==> src/rtl/matrix_rom_loader_if.sv <==
// Command, ROM and bank signals shared by matrix_rom_loader and its environment.
// LOADER_STRIDE_EN adds the stride field to the command.
interface matrix_rom_loader_if #(
  parameter int DATA_WIDTH = 8,
  parameter int BANK_DEPTH = 8,
  parameter int ADDR_WIDTH = 8
);
  logic                  start;
  logic [ADDR_WIDTH-1:0] base_addr;
`ifdef LOADER_STRIDE_EN
  logic [ADDR_WIDTH-1:0] stride;
`endif
  logic                  rom_en;
  logic [ADDR_WIDTH-1:0] rom_addr;
  logic [DATA_WIDTH-1:0] rom_data;
  logic                  bank_enable;
  logic [BANK_DEPTH-1:0] bank_select;
  logic [DATA_WIDTH-1:0] bank_data;
  logic                  busy;
  logic                  done;

`ifdef LOADER_STRIDE_EN
  modport master (output start, base_addr, stride, rom_data,
                  input  rom_en, rom_addr, bank_enable, bank_select, bank_data, busy, done);
  modport slave  (input  start, base_addr, stride, rom_data,
                  output rom_en, rom_addr, bank_enable, bank_select, bank_data, busy, done);
`else
  modport master (output start, base_addr, rom_data,
                  input  rom_en, rom_addr, bank_enable, bank_select, bank_data, busy, done);
  modport slave  (input  start, base_addr, rom_data,
                  output rom_en, rom_addr, bank_enable, bank_select, bank_data, busy, done);
`endif
endinterface

==> src/rtl/matrix_rom_loader.sv <==
// Reads BANK_DEPTH ROM elements per start and writes them one-hot into a register bank.
// Define LOADER_STRIDE_EN for a per-command address stride (default stride is 1).
module matrix_rom_loader #(
  parameter int DATA_WIDTH = 8,
  parameter int BANK_DEPTH = 8,
  parameter int ADDR_WIDTH = 8
) (
  input logic              clk_i,
  input logic              reset_i,   // active low, synchronous
  matrix_rom_loader_if.slave lif
);
  localparam int IDX_W = (BANK_DEPTH > 1) ? $clog2(BANK_DEPTH) : 1;
  localparam logic [IDX_W-1:0] LAST_IDX = IDX_W'(BANK_DEPTH - 1);

  typedef enum logic [1:0] {IDLE, FETCH, DRAIN, DONE} state_e;
  state_e state_q, state_d;

  logic [IDX_W-1:0]      idx_q, idx_d, tag_q, tag_d, nidx;
  logic [ADDR_WIDTH-1:0] base_q, base_d, rom_addr_q, rom_addr_d, offset;
  logic                  rom_en_q, rom_en_d, busy_q, busy_d, done_q, done_d, accept;
  logic [1:0]            vld_pipe_q, vld_pipe_d;
  logic [BANK_DEPTH-1:0] sel_q, sel_d;
  logic [DATA_WIDTH-1:0] data_q, data_d;
`ifdef LOADER_STRIDE_EN
  logic [ADDR_WIDTH-1:0] stride_q, stride_d;
`endif

  always_ff @(posedge clk_i) begin
    if (!reset_i) state_q <= IDLE;
    else          state_q <= state_d;
  end

  assign accept = lif.start && (state_q == IDLE || state_q == DONE);

  always_comb begin
    state_d = state_q;
    case (state_q)
      IDLE:    if (accept) state_d = FETCH;
      FETCH:   if (idx_q == LAST_IDX) state_d = DRAIN;
      DRAIN:   if (vld_pipe_q[1] && sel_q[BANK_DEPTH-1]) state_d = DONE;
      DONE:    state_d = accept ? FETCH : IDLE;
      default: state_d = IDLE;
    endcase
  end

  // Read address is precomputed for the next cycle so rom_addr leaves a flop.
  always_comb begin
    nidx   = accept ? '0 : idx_q + IDX_W'(1);
    idx_d  = (accept || state_q == FETCH) ? nidx : idx_q;
    base_d = accept ? lif.base_addr : base_q;
`ifdef LOADER_STRIDE_EN
    stride_d = accept ? lif.stride : stride_q;
    offset   = ADDR_WIDTH'(nidx) * stride_d;
`else
    offset   = ADDR_WIDTH'(nidx);
`endif
    rom_en_d   = accept || (state_q == FETCH && idx_q != LAST_IDX);
    rom_addr_d = rom_en_d ? base_d + offset : '0;
    // Stage 0: ROM data arrives tagged; stage 1: bank write presented.
    tag_d      = idx_q;
    vld_pipe_d = {vld_pipe_q[0], rom_en_q};
    sel_d      = vld_pipe_q[0] ? (BANK_DEPTH'(1) << tag_q) : '0;
    data_d     = vld_pipe_q[0] ? lif.rom_data : '0;
    busy_d     = (state_d == FETCH || state_d == DRAIN);
    done_d     = (state_d == DONE);
  end

  always_ff @(posedge clk_i) begin
    if (!reset_i) begin
      idx_q      <= '0;
      tag_q      <= '0;
      base_q     <= '0;
      rom_en_q   <= 1'b0;
      rom_addr_q <= '0;
      vld_pipe_q <= '0;
      sel_q      <= '0;
      data_q     <= '0;
      busy_q     <= 1'b0;
      done_q     <= 1'b0;
`ifdef LOADER_STRIDE_EN
      stride_q   <= '0;
`endif
    end else begin
      idx_q      <= idx_d;
      tag_q      <= tag_d;
      base_q     <= base_d;
      rom_en_q   <= rom_en_d;
      rom_addr_q <= rom_addr_d;
      vld_pipe_q <= vld_pipe_d;
      sel_q      <= sel_d;
      data_q     <= data_d;
      busy_q     <= busy_d;
      done_q     <= done_d;
`ifdef LOADER_STRIDE_EN
      stride_q   <= stride_d;
`endif
    end
  end

  assign lif.rom_en      = rom_en_q;
  assign lif.rom_addr    = rom_addr_q;
  assign lif.bank_enable = vld_pipe_q[1];
  assign lif.bank_select = sel_q;
  assign lif.bank_data   = data_q;
  assign lif.busy        = busy_q;
  assign lif.done        = done_q;
endmodule

==> src/flat_wrapper.sv <==
// flat-port wrapper written by rule: the top's interface ports become plain ports
module matrix_rom_loader_flat 
#(
  parameter int DATA_WIDTH = 8,
  parameter int BANK_DEPTH = 8,
  parameter int ADDR_WIDTH = 8
)
  (clk_i, reset_i, lif_start, lif_base_addr, lif_rom_data, lif_rom_en, lif_rom_addr, lif_bank_enable, lif_bank_select, lif_bank_data, lif_busy, lif_done);
  matrix_rom_loader_if #(.DATA_WIDTH(DATA_WIDTH), .BANK_DEPTH(BANK_DEPTH), .ADDR_WIDTH(ADDR_WIDTH)) lif_i ();
  input logic clk_i;
  input logic reset_i;
  input wire logic [$bits(lif_i.start)-1:0] lif_start;
  input wire logic [$bits(lif_i.base_addr)-1:0] lif_base_addr;
  input wire logic [$bits(lif_i.rom_data)-1:0] lif_rom_data;
  output wire logic [$bits(lif_i.rom_en)-1:0] lif_rom_en;
  output wire logic [$bits(lif_i.rom_addr)-1:0] lif_rom_addr;
  output wire logic [$bits(lif_i.bank_enable)-1:0] lif_bank_enable;
  output wire logic [$bits(lif_i.bank_select)-1:0] lif_bank_select;
  output wire logic [$bits(lif_i.bank_data)-1:0] lif_bank_data;
  output wire logic [$bits(lif_i.busy)-1:0] lif_busy;
  output wire logic [$bits(lif_i.done)-1:0] lif_done;
  assign lif_i.start = lif_start;
  assign lif_i.base_addr = lif_base_addr;
  assign lif_i.rom_data = lif_rom_data;
  assign lif_rom_en = lif_i.rom_en;
  assign lif_rom_addr = lif_i.rom_addr;
  assign lif_bank_enable = lif_i.bank_enable;
  assign lif_bank_select = lif_i.bank_select;
  assign lif_bank_data = lif_i.bank_data;
  assign lif_busy = lif_i.busy;
  assign lif_done = lif_i.done;
  matrix_rom_loader #(.DATA_WIDTH(DATA_WIDTH), .BANK_DEPTH(BANK_DEPTH), .ADDR_WIDTH(ADDR_WIDTH)) u_core (.clk_i(clk_i), .reset_i(reset_i), .lif(lif_i));
endmodule
==> config.mk <==
export PLATFORM = ihp-sg13g2
export DESIGN_NAME = matrix_rom_loader_flat
export DESIGN_NICKNAME = d
export VERILOG_FILES = /design/src/rtl/matrix_rom_loader_if.sv /design/src/rtl/matrix_rom_loader.sv /design/src/flat_wrapper.sv
export SDC_FILE = /design/constraint.sdc
export NUM_CORES = 1
export LEC_CHECK = 0
export BUFFER_PORTS_ARGS = -buffer_cell sg13g2_buf_2
export CAP_MARGIN = 20
export CELL_PAD_IN_SITES_DETAIL_PLACEMENT = 1
export CELL_PAD_IN_SITES_GLOBAL_PLACEMENT = 1
export CORE_ASPECT_RATIO = 0.7
export CORE_MARGIN = 22
export CORE_UTILIZATION = 48
export CTS_BUF_LIST = sg13g2_buf_2 sg13g2_buf_4 sg13g2_buf_8
export DETAILED_ROUTE_END_ITERATION = 6
export GPL_TIMING_DRIVEN = 0
export HOLD_SLACK_MARGIN = 0.15
export PLACE_DENSITY = 0.88
export SLEW_MARGIN = 10
export SYNTH_ARGS = -nofsm -noshare
export SYNTH_HDL_FRONTEND = slang
export SYNTH_SLANG_ARGS = --single-unit
==> constraint.sdc <==
create_clock -name clk_i -period 2.6 [get_ports clk_i]
set_clock_uncertainty 0.15 [all_clocks]
set_input_delay 0.52 -clock clk_i [delete_from_list [all_inputs] [get_ports clk_i]]
set_output_delay 0.52 -clock clk_i [all_outputs]
set_load 0.01 [all_outputs]
==> results.cfg <==
[drt]
drt_wl_total_microns = 6820
drc_errors = 0
dr.pass1.iters = 4
avgRoutedWirePerCell_microns = 23.8
ant_nets = 0
route.vias.total = 1457
via_per_inst = 5.09
drtIter0Drc = 38

[floorplanning]
rows = 18
taps = 0
placeableCoreArea_sq_um = 6990
start_util = 0.509
ios = 47
die_w_microns = 147
die_y_microns = 116
dieArea_sq_um = 17000

[logic_synthesis]
yosysMostFrequentCell = dfrbpq_1
netlist.area_leader.share = 0.620
syn_avg_cell_area_sq_um = 20.2
synth-seq-cells = 45
yosys_warnings = 1
synthCells = 176
synthTopCellsByArea = dfrbpq_1 62%, and2_1 6.4%, mux2_1 4.6%, nor2_1 2.9%, a21oi_1 2.8%
synth_area_sq_um = 3560
yosys_most_used_dff = dfrbpq_1
netlist_top_cells_count = 45 x dfrbpq_1, 25 x and2_1, 14 x nor2_1, 11 x a21oi_1, 11 x o21ai_1
synth_top_area_cell = dfrbpq_1
synth_seq_area_share = 0.620
synth_cell_types = 28

[final_layout]
drive_above_1_share = 0.213
antennaDiodeCount = 0
post-route-util = 0.645
area_growth_pct = 26.7
finalNonFillerCells = 286
fin_nets = 304

[clock_network]
cts_sinks = 45
cts_made_buffers = 9
path_clk_slew_ns = 0.05
clk_path_buf_depth = 2
cts_tree = built
root_buffer = buf_4
cts_max_level = 3
clk_latency_ns = 0.23

[critical_path]
cp-start-kind = flip-flop
cp_cell_sequence = buf_16, buf_1, and3_1, nor4_2, nand3_1, xor2_1, a21oi_1
crit_arrival_ns = 1.44
required_ns = 2.55
timing_worst_setup_path_type = flip-flop to flip-flop
crit_path_top_delay_cell = nor4_2
end_kind = flip-flop
crit_family = simple AND/OR/NAND/NOR gates
cp_max_fo = 8
critPathBufInv = 2
critPathMaxStageDelay_ns = 0.24

[timing]
worstMarginPinSlew_ns = 0.234
timing.fmax_mhz = 674
finalHoldViolCount = 0
setup_tns_ns = 0
min_period_ns = 1.48
fin_crit_sh = 0.571
drv_fanout = 0
rsz0062_at_grt = no
setup_violations = 0
finalMaxSlewViolations = 0
whs_ns = 0.157
relSlewSlack = 0.906

[worst_hold_path]
hold_path.class = flip-flop to flip-flop

[run_status]
status = finished, final reports clean

[job]
cap_viol_max_count = 0

[place]
place_inst = 273
place_hpwl_microns = 5440
numPortBuffers = 46
gp_congestion = 0.575

[grt]
grt_use_total = 0.0579
grt_max_degree = 9
overflow = 0
antenna_found_initial = 0
grt_pass1_wl_microns = 10600
first_global_vias = 1578

[power_and_ir_drop]
max-vdd-ir-drop_v = 0.00222
power_density_nw_per_um2 = 308
power.leakage_uw = 0.148
## worst reg2reg max path: stages (launching register included)
cell,delay (ns)
dfrbpq_1,0.21
buf_16,0.09
buf_1,0.14
and3_1,0.13
nor4_2,0.24
nand3_1,0.18
xor2_1,0.13
a21oi_1,0.09
## registers in the layout, indices dropped and copies added, names as in the netlist
name / flops
u_core.lif.bank_data: 8
u_core.idx_q: 3
u_core.base_q: 8
u_core.state_q: 2
u_core.lif.busy: 1
u_core.lif.rom_en: 1
u_core.tag_q: 3
u_core.lif.bank_select: 8
u_core.lif.rom_addr: 8
u_core.vld_pipe_q: 2
u_core.lif.done: 1
## logic make-up after synthesis
kind of cell,Yosys count,share of synthesized area
AOI/OAI and AO/OA,25,0.0658
xor gates and xnor gates,10,0.0408
buffers and inverters,12,0.0393
DFF,45,0.620
muxes,9,0.0459
other,1,0.00204
and+or+nand+nor,74,0.187
## final timing paths
kind	from	end	slack (ns)	cells past startpoint
setup / recovery	u_core.idx_q[2]	u_core.lif.rom_addr[4]	1.12	7
hold / removal	u_core.tag_q[0]	u_core.lif.bank_select[2]	0.16	1
hold reg to reg	u_core.tag_q[0]	u_core.lif.bank_select[2]	0.16	1
setup reg to reg	u_core.idx_q[2]	u_core.lif.rom_addr[4]	1.12	7
## routing by layer
metal   vias up  track usage  wire length (microns)
Metal4        0            0                     38
Metal5        -            0                      0
Metal1      800            -                      -
Metal3        8        0.101                   3250
Metal2      649        0.134                   3530
## final cells by class
| type | count | area (sq um) |
|---|---|---|
| fill | 456 | 2480 |
| clock buffer | 9 | 131 |
| timing repair buffer | 54 | 484 |
| sequential | 45 | 2200 |
| tie | 45 | 327 |
| inverter | 4 | 21.8 |
| multi-input combinational | 118 | 1210 |
| buffer | 8 | 118 |
| clock inverter | 3 | 16.3 |
## stage by stage
step	cell area [sq um]	setup WS [ns]	total power, uW
3_3_place_gp	4290	1.01	1110
5_1_grt	4510	0.986	1440
3_5_place_dp	4350	0.912	1120
6_report	4510	1.12	1390
4_1_cts	4510	1.11	1400
2_1_floorplan	3880	1.28	1070
## layout by cell type, fill, tap and decap left out, types with 5 or more instances in the layout
master	Yosys	final
o21ai_1	11	11
a21oi_1	11	11
xnor2_1	5	5
nand2b_1	5	5
mux2_1	9	9
dfrbpq_1	45	45
and2_1	25	25
buf_4	0	9
xor2_1	5	5
buf_1	3	10
buf_2	3	49
nand2_1	7	7
inv_1	4	7
nor2_1	14	14
nand3_1	6	6
nor3_1	7	7
tiehi	1	45
## where the power goes
part           total (uW)  switching (uW)  internal, uW
Clock                 284             153           131
Combinational         119            62.0          56.5
Sequential            988            13.4           974
## timing repair
action	in CTS	in global routing
endpoints found under the setup margin	0	0
endpoints found under the hold margin	1	0
setup buffers	0	0
hold buffers	1	0
resized for setup	0	0
No activity file was read; power rests on OpenSTA's default activity.
